File: config.mk
export PLATFORM = ihp-sg13g2
export DESIGN_NAME = chan_mux_rr_flat
export DESIGN_NICKNAME = d
export VERILOG_FILES = /design/src/rtl/chan_mux_rr_if.sv /design/src/rtl/chan_mux_rr.sv /design/src/flat_wrapper.sv
export SDC_FILE = /design/constraint.sdc
export NUM_CORES = 1
export LEC_CHECK = 0
export BUFFER_PORTS_ARGS = -buffer_cell sg13g2_buf_2
export CORE_MARGIN = 25
export CORE_UTILIZATION = 25
export CTS_CLUSTER_DIAMETER = 50
export DETAILED_ROUTE_END_ITERATION = 16
export SYNTH_ARGS = -nofsm -noshare
export SYNTH_HDL_FRONTEND = slang
export SYNTH_SLANG_ARGS = --single-unit
File: constraint.sdc
create_clock -name clk -period 1.4 [get_ports clk]
set_input_delay 0.14 -clock clk [delete_from_list [all_inputs] [get_ports clk]]
set_output_delay 0.14 -clock clk [all_outputs]
set_load 0.01 [all_outputs]
File: src/rtl/chan_mux_rr_if.sv
// chan_mux_rr_if: producer-side and consumer-side stream signals of the channel selector
interface chan_mux_rr_if #(
  parameter int NCH = 4,
  parameter int W = 8,
  parameter int SELW = 2
);
  logic mode;
  logic [SELW-1:0] sel;
  logic [NCH*W-1:0] in_data;
  logic [NCH-1:0] in_valid;
  logic [NCH-1:0] in_ready;
  logic [W-1:0] out_data;
  logic out_valid;
  logic out_ready;
  logic [SELW-1:0] out_ch;
  modport master (
    output mode, sel, in_data, in_valid, out_ready,
    input in_ready, out_data, out_valid, out_ch
  );
  modport slave (
    input mode, sel, in_data, in_valid, out_ready,
    output in_ready, out_data, out_valid, out_ch
  );
endinterface

File: src/rtl/chan_mux_rr.sv
// chan_mux_rr: N-channel stream selector with fixed or round-robin grant and a registered output
module chan_mux_rr #(
  parameter int NCH = 4,
  parameter int W = 8,
  parameter int SELW = 2
) (
  input logic clk,
  input logic rst_n,
  chan_mux_rr_if.slave bus
);
  localparam logic [0:0] EMPTY = 1'b0;
  localparam logic [0:0] FULL = 1'b1;
  logic [0:0] state;
  logic [SELW-1:0] rr_ptr, g, out_ch;
  logic [W-1:0] out_data;
  logic gv, free, xfer;
  // grant: fixed channel when mode=0, first valid channel from rr_ptr when mode=1
  always_comb begin
    g = '0;
    gv = 1'b0;
    if (bus.mode) begin
      for (int k = NCH - 1; k >= 0; k--) begin
        if (bus.in_valid[(int'(rr_ptr) + k) % NCH]) begin
          g = SELW'((int'(rr_ptr) + k) % NCH);
          gv = 1'b1;
        end
      end
    end else if (int'(bus.sel) < NCH) begin
      g = bus.sel;
      gv = bus.in_valid[bus.sel];
    end
  end
  assign free = (state == EMPTY) | bus.out_ready;
  assign xfer = gv & free;
  assign bus.in_ready = (xfer & rst_n) ? NCH'(1) << g : '0;
  assign bus.out_valid = state == FULL;
  assign bus.out_data = out_data;
  assign bus.out_ch = out_ch;
  // output register load/unload and round-robin pointer advance
  always_ff @(posedge clk or negedge rst_n) begin
    if (!rst_n) begin
      state <= EMPTY;
      out_data <= '0;
      out_ch <= '0;
      rr_ptr <= '0;
    end else begin
      if (free) state <= xfer ? FULL : EMPTY;
      if (xfer) begin
        out_data <= bus.in_data[g*W +: W];
        out_ch <= g;
      end
      if (xfer & bus.mode) rr_ptr <= (int'(g) == NCH - 1) ? '0 : g + 1'b1;
    end
  end
endmodule

File: src/flat_wrapper.sv
// flat-port wrapper written by rule: the top's interface ports become plain ports
module chan_mux_rr_flat 
#(
  parameter int NCH = 4,
  parameter int W = 8,
  parameter int SELW = 2
)
  (clk, rst_n, bus_mode, bus_sel, bus_in_data, bus_in_valid, bus_out_ready, bus_in_ready, bus_out_data, bus_out_valid, bus_out_ch);
  chan_mux_rr_if #(.NCH(NCH), .W(W), .SELW(SELW)) bus_i ();
  input logic clk;
  input logic rst_n;
  input wire logic [$bits(bus_i.mode)-1:0] bus_mode;
  input wire logic [$bits(bus_i.sel)-1:0] bus_sel;
  input wire logic [$bits(bus_i.in_data)-1:0] bus_in_data;
  input wire logic [$bits(bus_i.in_valid)-1:0] bus_in_valid;
  input wire logic [$bits(bus_i.out_ready)-1:0] bus_out_ready;
  output wire logic [$bits(bus_i.in_ready)-1:0] bus_in_ready;
  output wire logic [$bits(bus_i.out_data)-1:0] bus_out_data;
  output wire logic [$bits(bus_i.out_valid)-1:0] bus_out_valid;
  output wire logic [$bits(bus_i.out_ch)-1:0] bus_out_ch;
  assign bus_i.mode = bus_mode;
  assign bus_i.sel = bus_sel;
  assign bus_i.in_data = bus_in_data;
  assign bus_i.in_valid = bus_in_valid;
  assign bus_i.out_ready = bus_out_ready;
  assign bus_in_ready = bus_i.in_ready;
  assign bus_out_data = bus_i.out_data;
  assign bus_out_valid = bus_i.out_valid;
  assign bus_out_ch = bus_i.out_ch;
  chan_mux_rr #(.NCH(NCH), .W(W), .SELW(SELW)) u_core (.clk(clk), .rst_n(rst_n), .bus(bus_i));
endmodule
==> flow_metrics.py, run 1 <==
metrics = {
    "synthesis": {
        "yosysMostFrequentCell": "mux2_1",
        "syn_area_per_cell_um2": 16.8,
        "synth_top_area_share": 0.308,
        "yosysTopAreaCell": "dfrbpq_1",
        "synth_warnings": 1,
        "synth-main-ff-cell": "dfrbpq_1",
        "syn_inst": 123,
        "synth_area_um2": 2070,
        "ys_top_cells_by_area": "dfrbpq_1 (31%), mux2_1 (20%), mux2_2 (11%), a21oi_1 (3.9%), nor2_1 (3.5%)",
        "synth_cell_types": 27,
        "syn-num-nets": 165,
        "netlist_top_cells_count": "mux2_1 (23), dfrbpq_1 (13), mux2_2 (11)",
        "ys_ff_latch": 13,
        "seq_area_frac_synth": 0.308,
    },
    "clocking": {
        "clkSinkCount": 13,
        "cts_buffers": 3,
        "cts_root_buffer": "buf_4",
        "hold_buffers": 0,
        "clk_pin_slew_worst_paths_ns": 0.05,
        "clkLatencyLatePin_ns": 0.17,
        "cts_buffer_depth": 2,
        "cts_htree_levels": 1,
        "cts_tree": "done",
    },
    "place": {
        "gp_congestion": 0.561,
        "dpl.hpwl_um": 4590,
        "port_buffers": 56,
        "dp_cells": 190,
        "place_area_um2": 2600,
    },
    "sta": {
        "drv_slew": 0,
        "hold_viol_final": 0,
        "clock.fmax_mhz": 737,
        "worstMarginPinSlew_ns": 0.214,
        "slew_headroom": 0.914,
        "setup_violations": 0,
        "drv_fanout": 0,
        "finClkSkew_ns": 0.00278,
        "period_minus_slack_ns": 1.36,
        "holdWs_ns": 0.202,
        "rsz0062_at_grt": "true",
        "finalCritPeriodShare": 0.969,
    },
    "global_route": {
        "grt_pass1_wl_um": 7680,
        "grt_antenna_before_repair": 0,
        "grt_pass1_vias": 1193,
        "track_usage": 0.0356,
        "grt_max_degree": 9,
        "grt-ovfl-total": 0,
    },
    "power_and_ir_drop": {
        "p_leak_nw": 331,
        "irDropWorstVdd_mv": 1.63,
        "powerDensity_nw_per_um2": 612,
    },
    "critical_path": {
        "worstSetupStartpointType": "register",
        "cp_max_fo": 8,
        "critPathMaxStageDelay_ns": 0.21,
        "path_delay_family": "multiplexers",
        "cp.arrival_ns": 1.42,
        "critPathSlowestCell": "dfrbpq_2",
        "crit_buf_inv": 3,
        "cp.required_ns": 1.46,
        "crit_type": "reg2reg",
        "crit_path_end_kind": "register",
        "path_cells": "nand2_2, a221oi_1, a221oi_1, buf_8, buf_8, buf_16, mux2_2, mux2_1, mux2_1",
    },
    "routing": {
        "final_antenna_net_count": 0,
        "vias_per_cell": 5.21,
        "wl_metal2_um": 2940,
        "drt-pass1-iter-count": 4,
        "highest_layer": "Metal4",
        "wl_metal3_um": 2440,
        "drt_wl_total_um": 5410,
        "drc": 0,
        "wire_per_inst_um": 26.0,
        "vias": 1084,
        "wl_metal4_um": 22,
        "drt_iter0_drc": 49,
    },
    "finish": {
        "nets": 251,
        "fin_area_um2": 2840,
        "insertedDiodeCount": 0,
        "syn_to_final_growth_pct": 37.4,
        "fin_cells": 208,
        "drive_gt1_frac": 0.418,
    },
    "floorplan": {
        "tap_cells": 0,
        "core_area_um2": 7850,
        "die_y_um": 141,
        "ios": 57,
        "die_w_um": 141,
        "initial_core_util": 0.264,
        "rows": 23,
        "dieArea_um2": 19900,
    },
    "run": {
        "cap_violations": 0,
    },
    "worst_hold_path": {
        "hp-class": "in2async",
    },
    "run_status": {
        "status": "complete, no violations",
    },
}
## logic make-up (layout without fill, tap and decap cells)
kind of cell	count (synthesis)	after routing	share of synthesized area
and+or+nand+nor	39	39	0.162
muxes	35	35	0.326
AOI/OAI and AO/OA	21	21	0.105
buffers and inverters	14	99	0.0912
DFF	13	13	0.308
xor gates and xnor gates	1	1	0.00702
## placed cells by master (no fill, tap or decap), types with 5 or more instances in the layout
master    netlist  final
mux2_1         23     23
dfrbpq_1       13     11
or2_1           5      5
buf_1           0     20
inv_1           6      7
buf_2           1     62
nor2b_1         6      6
mux2_2         11     11
a21oi_1         9      9
nor2_1         10     10
o21ai_1         6      6
## through the flow
| stage | setup TNS, ns | util | total power [mW] | setup WS [ns] |
|---|---|---|---|---|
| after CTS | 0 | 0.343 | 1.67 | 0.00155 |
| final | 0 | 0.362 | 1.74 | 0.0430 |
| after floorplan | 0 | - | 1.28 | 0.136 |
| after global placement | 0 | 0.332 | 1.47 | 0.0177 |
| after global routing | -0.374 | 0.362 | 1.85 | -0.0618 |
| after detailed placement | -0.000939 | 0.332 | 1.48 | -0.000939 |
## power by group
group,switching (mW),internal (mW),total (mW)
registers,0.0605,0.693,0.754
logic,0.323,0.503,0.825
clock network,0.0771,0.0812,0.159
## sequential cells by signal, summed over array words and instances (netlist names)
register	flops
u_core.bus.out_data	8
u_core.bus.out_ch	2
u_core.bus.out_valid	1
u_core.rr_ptr	2
## final cells by class
cell class	instances	area, µm²
Timing Repair Buffer	88	862
Clock buffer	3	43.5
Fill cell	520	5000
Sequential cell	13	640
Inverter	7	43.5
Clock inverter	1	5.44
Multi-Input combinational cell	96	1250
## worst paths after layout
check,start,end,slack (ns),cells after the start
min reg2reg,u_core.bus.out_data[3],u_core.bus.out_data[3],0.31,2
min,rst_n,u_core.bus.out_ch[0],0.20,1
max reg2reg,u_core.rr_ptr[1],u_core.bus.out_data[0],0.04,9
max in group asynchronous,rst_n,u_core.bus.out_data[6],0.91,2
max,u_core.rr_ptr[1],u_core.bus.out_data[0],0.04,9
min in group clk,bus_out_ready,u_core.bus.out_valid,0.21,3
## repair_timing
action | CTS | global route
resized for setup | 2 | 11
pin swaps | 2 | 6
hold endpoints to repair | 0 | 0
endpoints found under the setup margin | 4 | 11
setup buffers | 5 | 10
## metal layers
metal	vias to the layer above	GRT usage
Metal4	0	0
Metal5	-	0
Metal1	616	-
Metal3	8	0.0587
Metal2	460	0.0870
(Power assumes the default switching activity.)
==> inputs of run 2 (changes only) <==
==> constraint.sdc (replaced) <==
create_clock -name clk -period 1.4 [get_ports clk]
set_input_delay 0.14 -clock clk [delete_from_list [all_inputs] [get_ports clk]]
set_output_delay 0.14 -clock clk [all_outputs]
set_load 0.02 [all_outputs]
==> flow_metrics.py, run 2 (synthesis results as in run 1) <==
metrics = {
    "run_status": {
        "status": "complete, no violations",
    },
    "place": {
        "dpl.hpwl_um": 4580,
        "port_buffers": 56,
        "place_area_um2": 2600,
        "gp_congestion": 0.563,
    },
    "clocking": {
        "cts_root_buffer": "buf_4",
        "clkLatencyLatePin_ns": 0.17,
        "cts_htree_levels": 1,
        "clkSinkCount": 13,
        "clk_pin_slew_worst_paths_ns": 0.05,
        "cts_tree": "done",
        "hold_buffers": 0,
        "cts_buffer_depth": 2,
        "cts_buffers": 3,
    },
    "critical_path": {
        "cp.arrival_ns": 1.25,
        "worstSetupStartpointType": "input port",
        "cp.required_ns": 1.26,
        "cp_max_fo": 5,
        "crit_path_end_kind": "primary output",
        "crit_type": "in2out",
    },
    "finish": {
        "fin_area_um2": 2870,
        "drive_gt1_frac": 0.419,
        "insertedDiodeCount": 0,
        "reg_top3": "u_core.bus.out_data: 8 flops, u_core.bus.out_ch: 2 flops, u_core.rr_ptr: 2 flops",
        "layout_common_cells": "buf_2 (65), buf_1 (29), mux2_1 (23), mux2_2 (11), dfrbpq_1 (11)",
        "regMostFlops": "u_core.bus.out_data",
        "syn_to_final_growth_pct": 38.9,
        "nets": 260,
        "layout_commonest_cell": "buf_2",
        "largest_register_ffs": 8,
        "fillers": 532,
    },
    "routing": {
        "wl_metal4_um": 77,
        "drt_iter0_drc": 76,
        "final_antenna_net_count": 0,
        "wire_per_inst_um": 26.3,
        "wl_metal2_um": 3080,
        "vias_per_cell": 5.31,
        "vias": 1153,
        "drt-pass1-iter-count": 4,
        "drc": 0,
        "drt_wl_total_um": 5720,
        "wl_metal3_um": 2560,
    },
    "sta": {
        "finalCritPeriodShare": 0.992,
        "hold_viol_final": 0,
        "finClkSkew_ns": 0.000991,
        "drv_slew": 0,
        "holdWs_ns": 0.158,
        "worstMarginPinSlew_ns": 0.189,
        "slew_headroom": 0.925,
        "setup_violations": 0,
        "drv_fanout": 0,
        "rsz0062_at_grt": "true",
        "clock.fmax_mhz": 720,
        "period_minus_slack_ns": 1.39,
    },
    "global_route": {
        "grt-ovfl-total": 0,
        "grt_pass1_wl_um": 8030,
        "track_usage": 0.0368,
        "grt_antenna_before_repair": 0,
        "grt_max_degree": 9,
        "grt_pass1_vias": 1243,
    },
    "floorplan": {
        "dieArea_um2": 19900,
        "rows": 23,
        "core_area_um2": 7850,
        "initial_core_util": 0.264,
        "die_w_um": 141,
        "die_y_um": 141,
        "tap_cells": 0,
        "ios": 57,
    },
    "power_and_ir_drop": {
        "powerDensity_nw_per_um2": 630,
        "p_leak_nw": 325,
        "power_mw": 1.81,
        "irDropWorstVdd_mv": 2.70,
    },
    "run": {
        "cap_violations": 0,
    },
    "worst_hold_path": {
        "hp-class": "in2async",
    },
}
run 2: changes by cell type in the layout (fill, tap and decap cells not counted), sizes merged:
cell  delta
buf      +9
run 2: cell type report:
cell class	instances	area (µm²)	area share
clock buffer	3	43.5	0.0152
multi-input combinational	96	1260	0.440
sequential	13	640	0.223
inverter	7	49.0	0.0171
timing repair buffer	97	871	0.303
clock inverter	1	5.44	0.00190
run 2: repair_timing:
item,4_1_cts,5_1_grt
endpoints found under the setup margin,4,12
gates resized for setup,3,11
setup buffers,12,12
pin swaps,2,12
run 2: layer usage:
metal	GRT usage	part of all wire	vias up
Metal1	-	-	632
Metal2	0.0926	0.54	507
Metal5	0	0	-
Metal3	0.0585	0.45	14
Metal4	0	0.013	0
run 2: worst paths after layout:
path	from	endpoint	slack [ns]	cells after the start
setup / recovery	bus_in_valid[0]	bus_in_ready[0]	0.01	10
max in group asynchronous	rst_n	u_core.rr_ptr[0]	0.81	3
setup reg to reg	u_core.rr_ptr[1]	u_core.bus.out_data[4]	0.05	9
hold / removal	rst_n	u_core.bus.out_valid	0.16	1
min in group clk	bus_out_ready	u_core.bus.out_valid	0.23	3
hold reg to reg	u_core.bus.out_data[3]	u_core.bus.out_data[3]	0.30	2
run 2: where the power goes:
part | switching, mW | internal, mW
registers | 0.0556 | 0.693
logic | 0.394 | 0.508
clock network | 0.0762 | 0.0811
total | 0.526 | 1.28
run 2: critical path: stages:
cell and delay (ns):
buf_2 0.08, buf_1 0.13, mux2_1 0.12, o21ai_1 0.06
a221oi_1 0.20, buf_2 0.15, nand2_1 0.10, nor2_1 0.07
and2_1 0.10, buf_2 0.11
run 2: through the flow:
stage,util,std cells,worst slack [ns],TNS [ns]
2_1_floorplan,-,123,0.135,0
3_3_place_gp,0.332,190,0.0222,0
3_5_place_dp,0.332,190,-0.0296,-0.115
4_1_cts,0.351,206,0.00941,0
5_1_grt,0.366,217,-0.0768,-0.392
6_report,0.366,217,0.0116,0
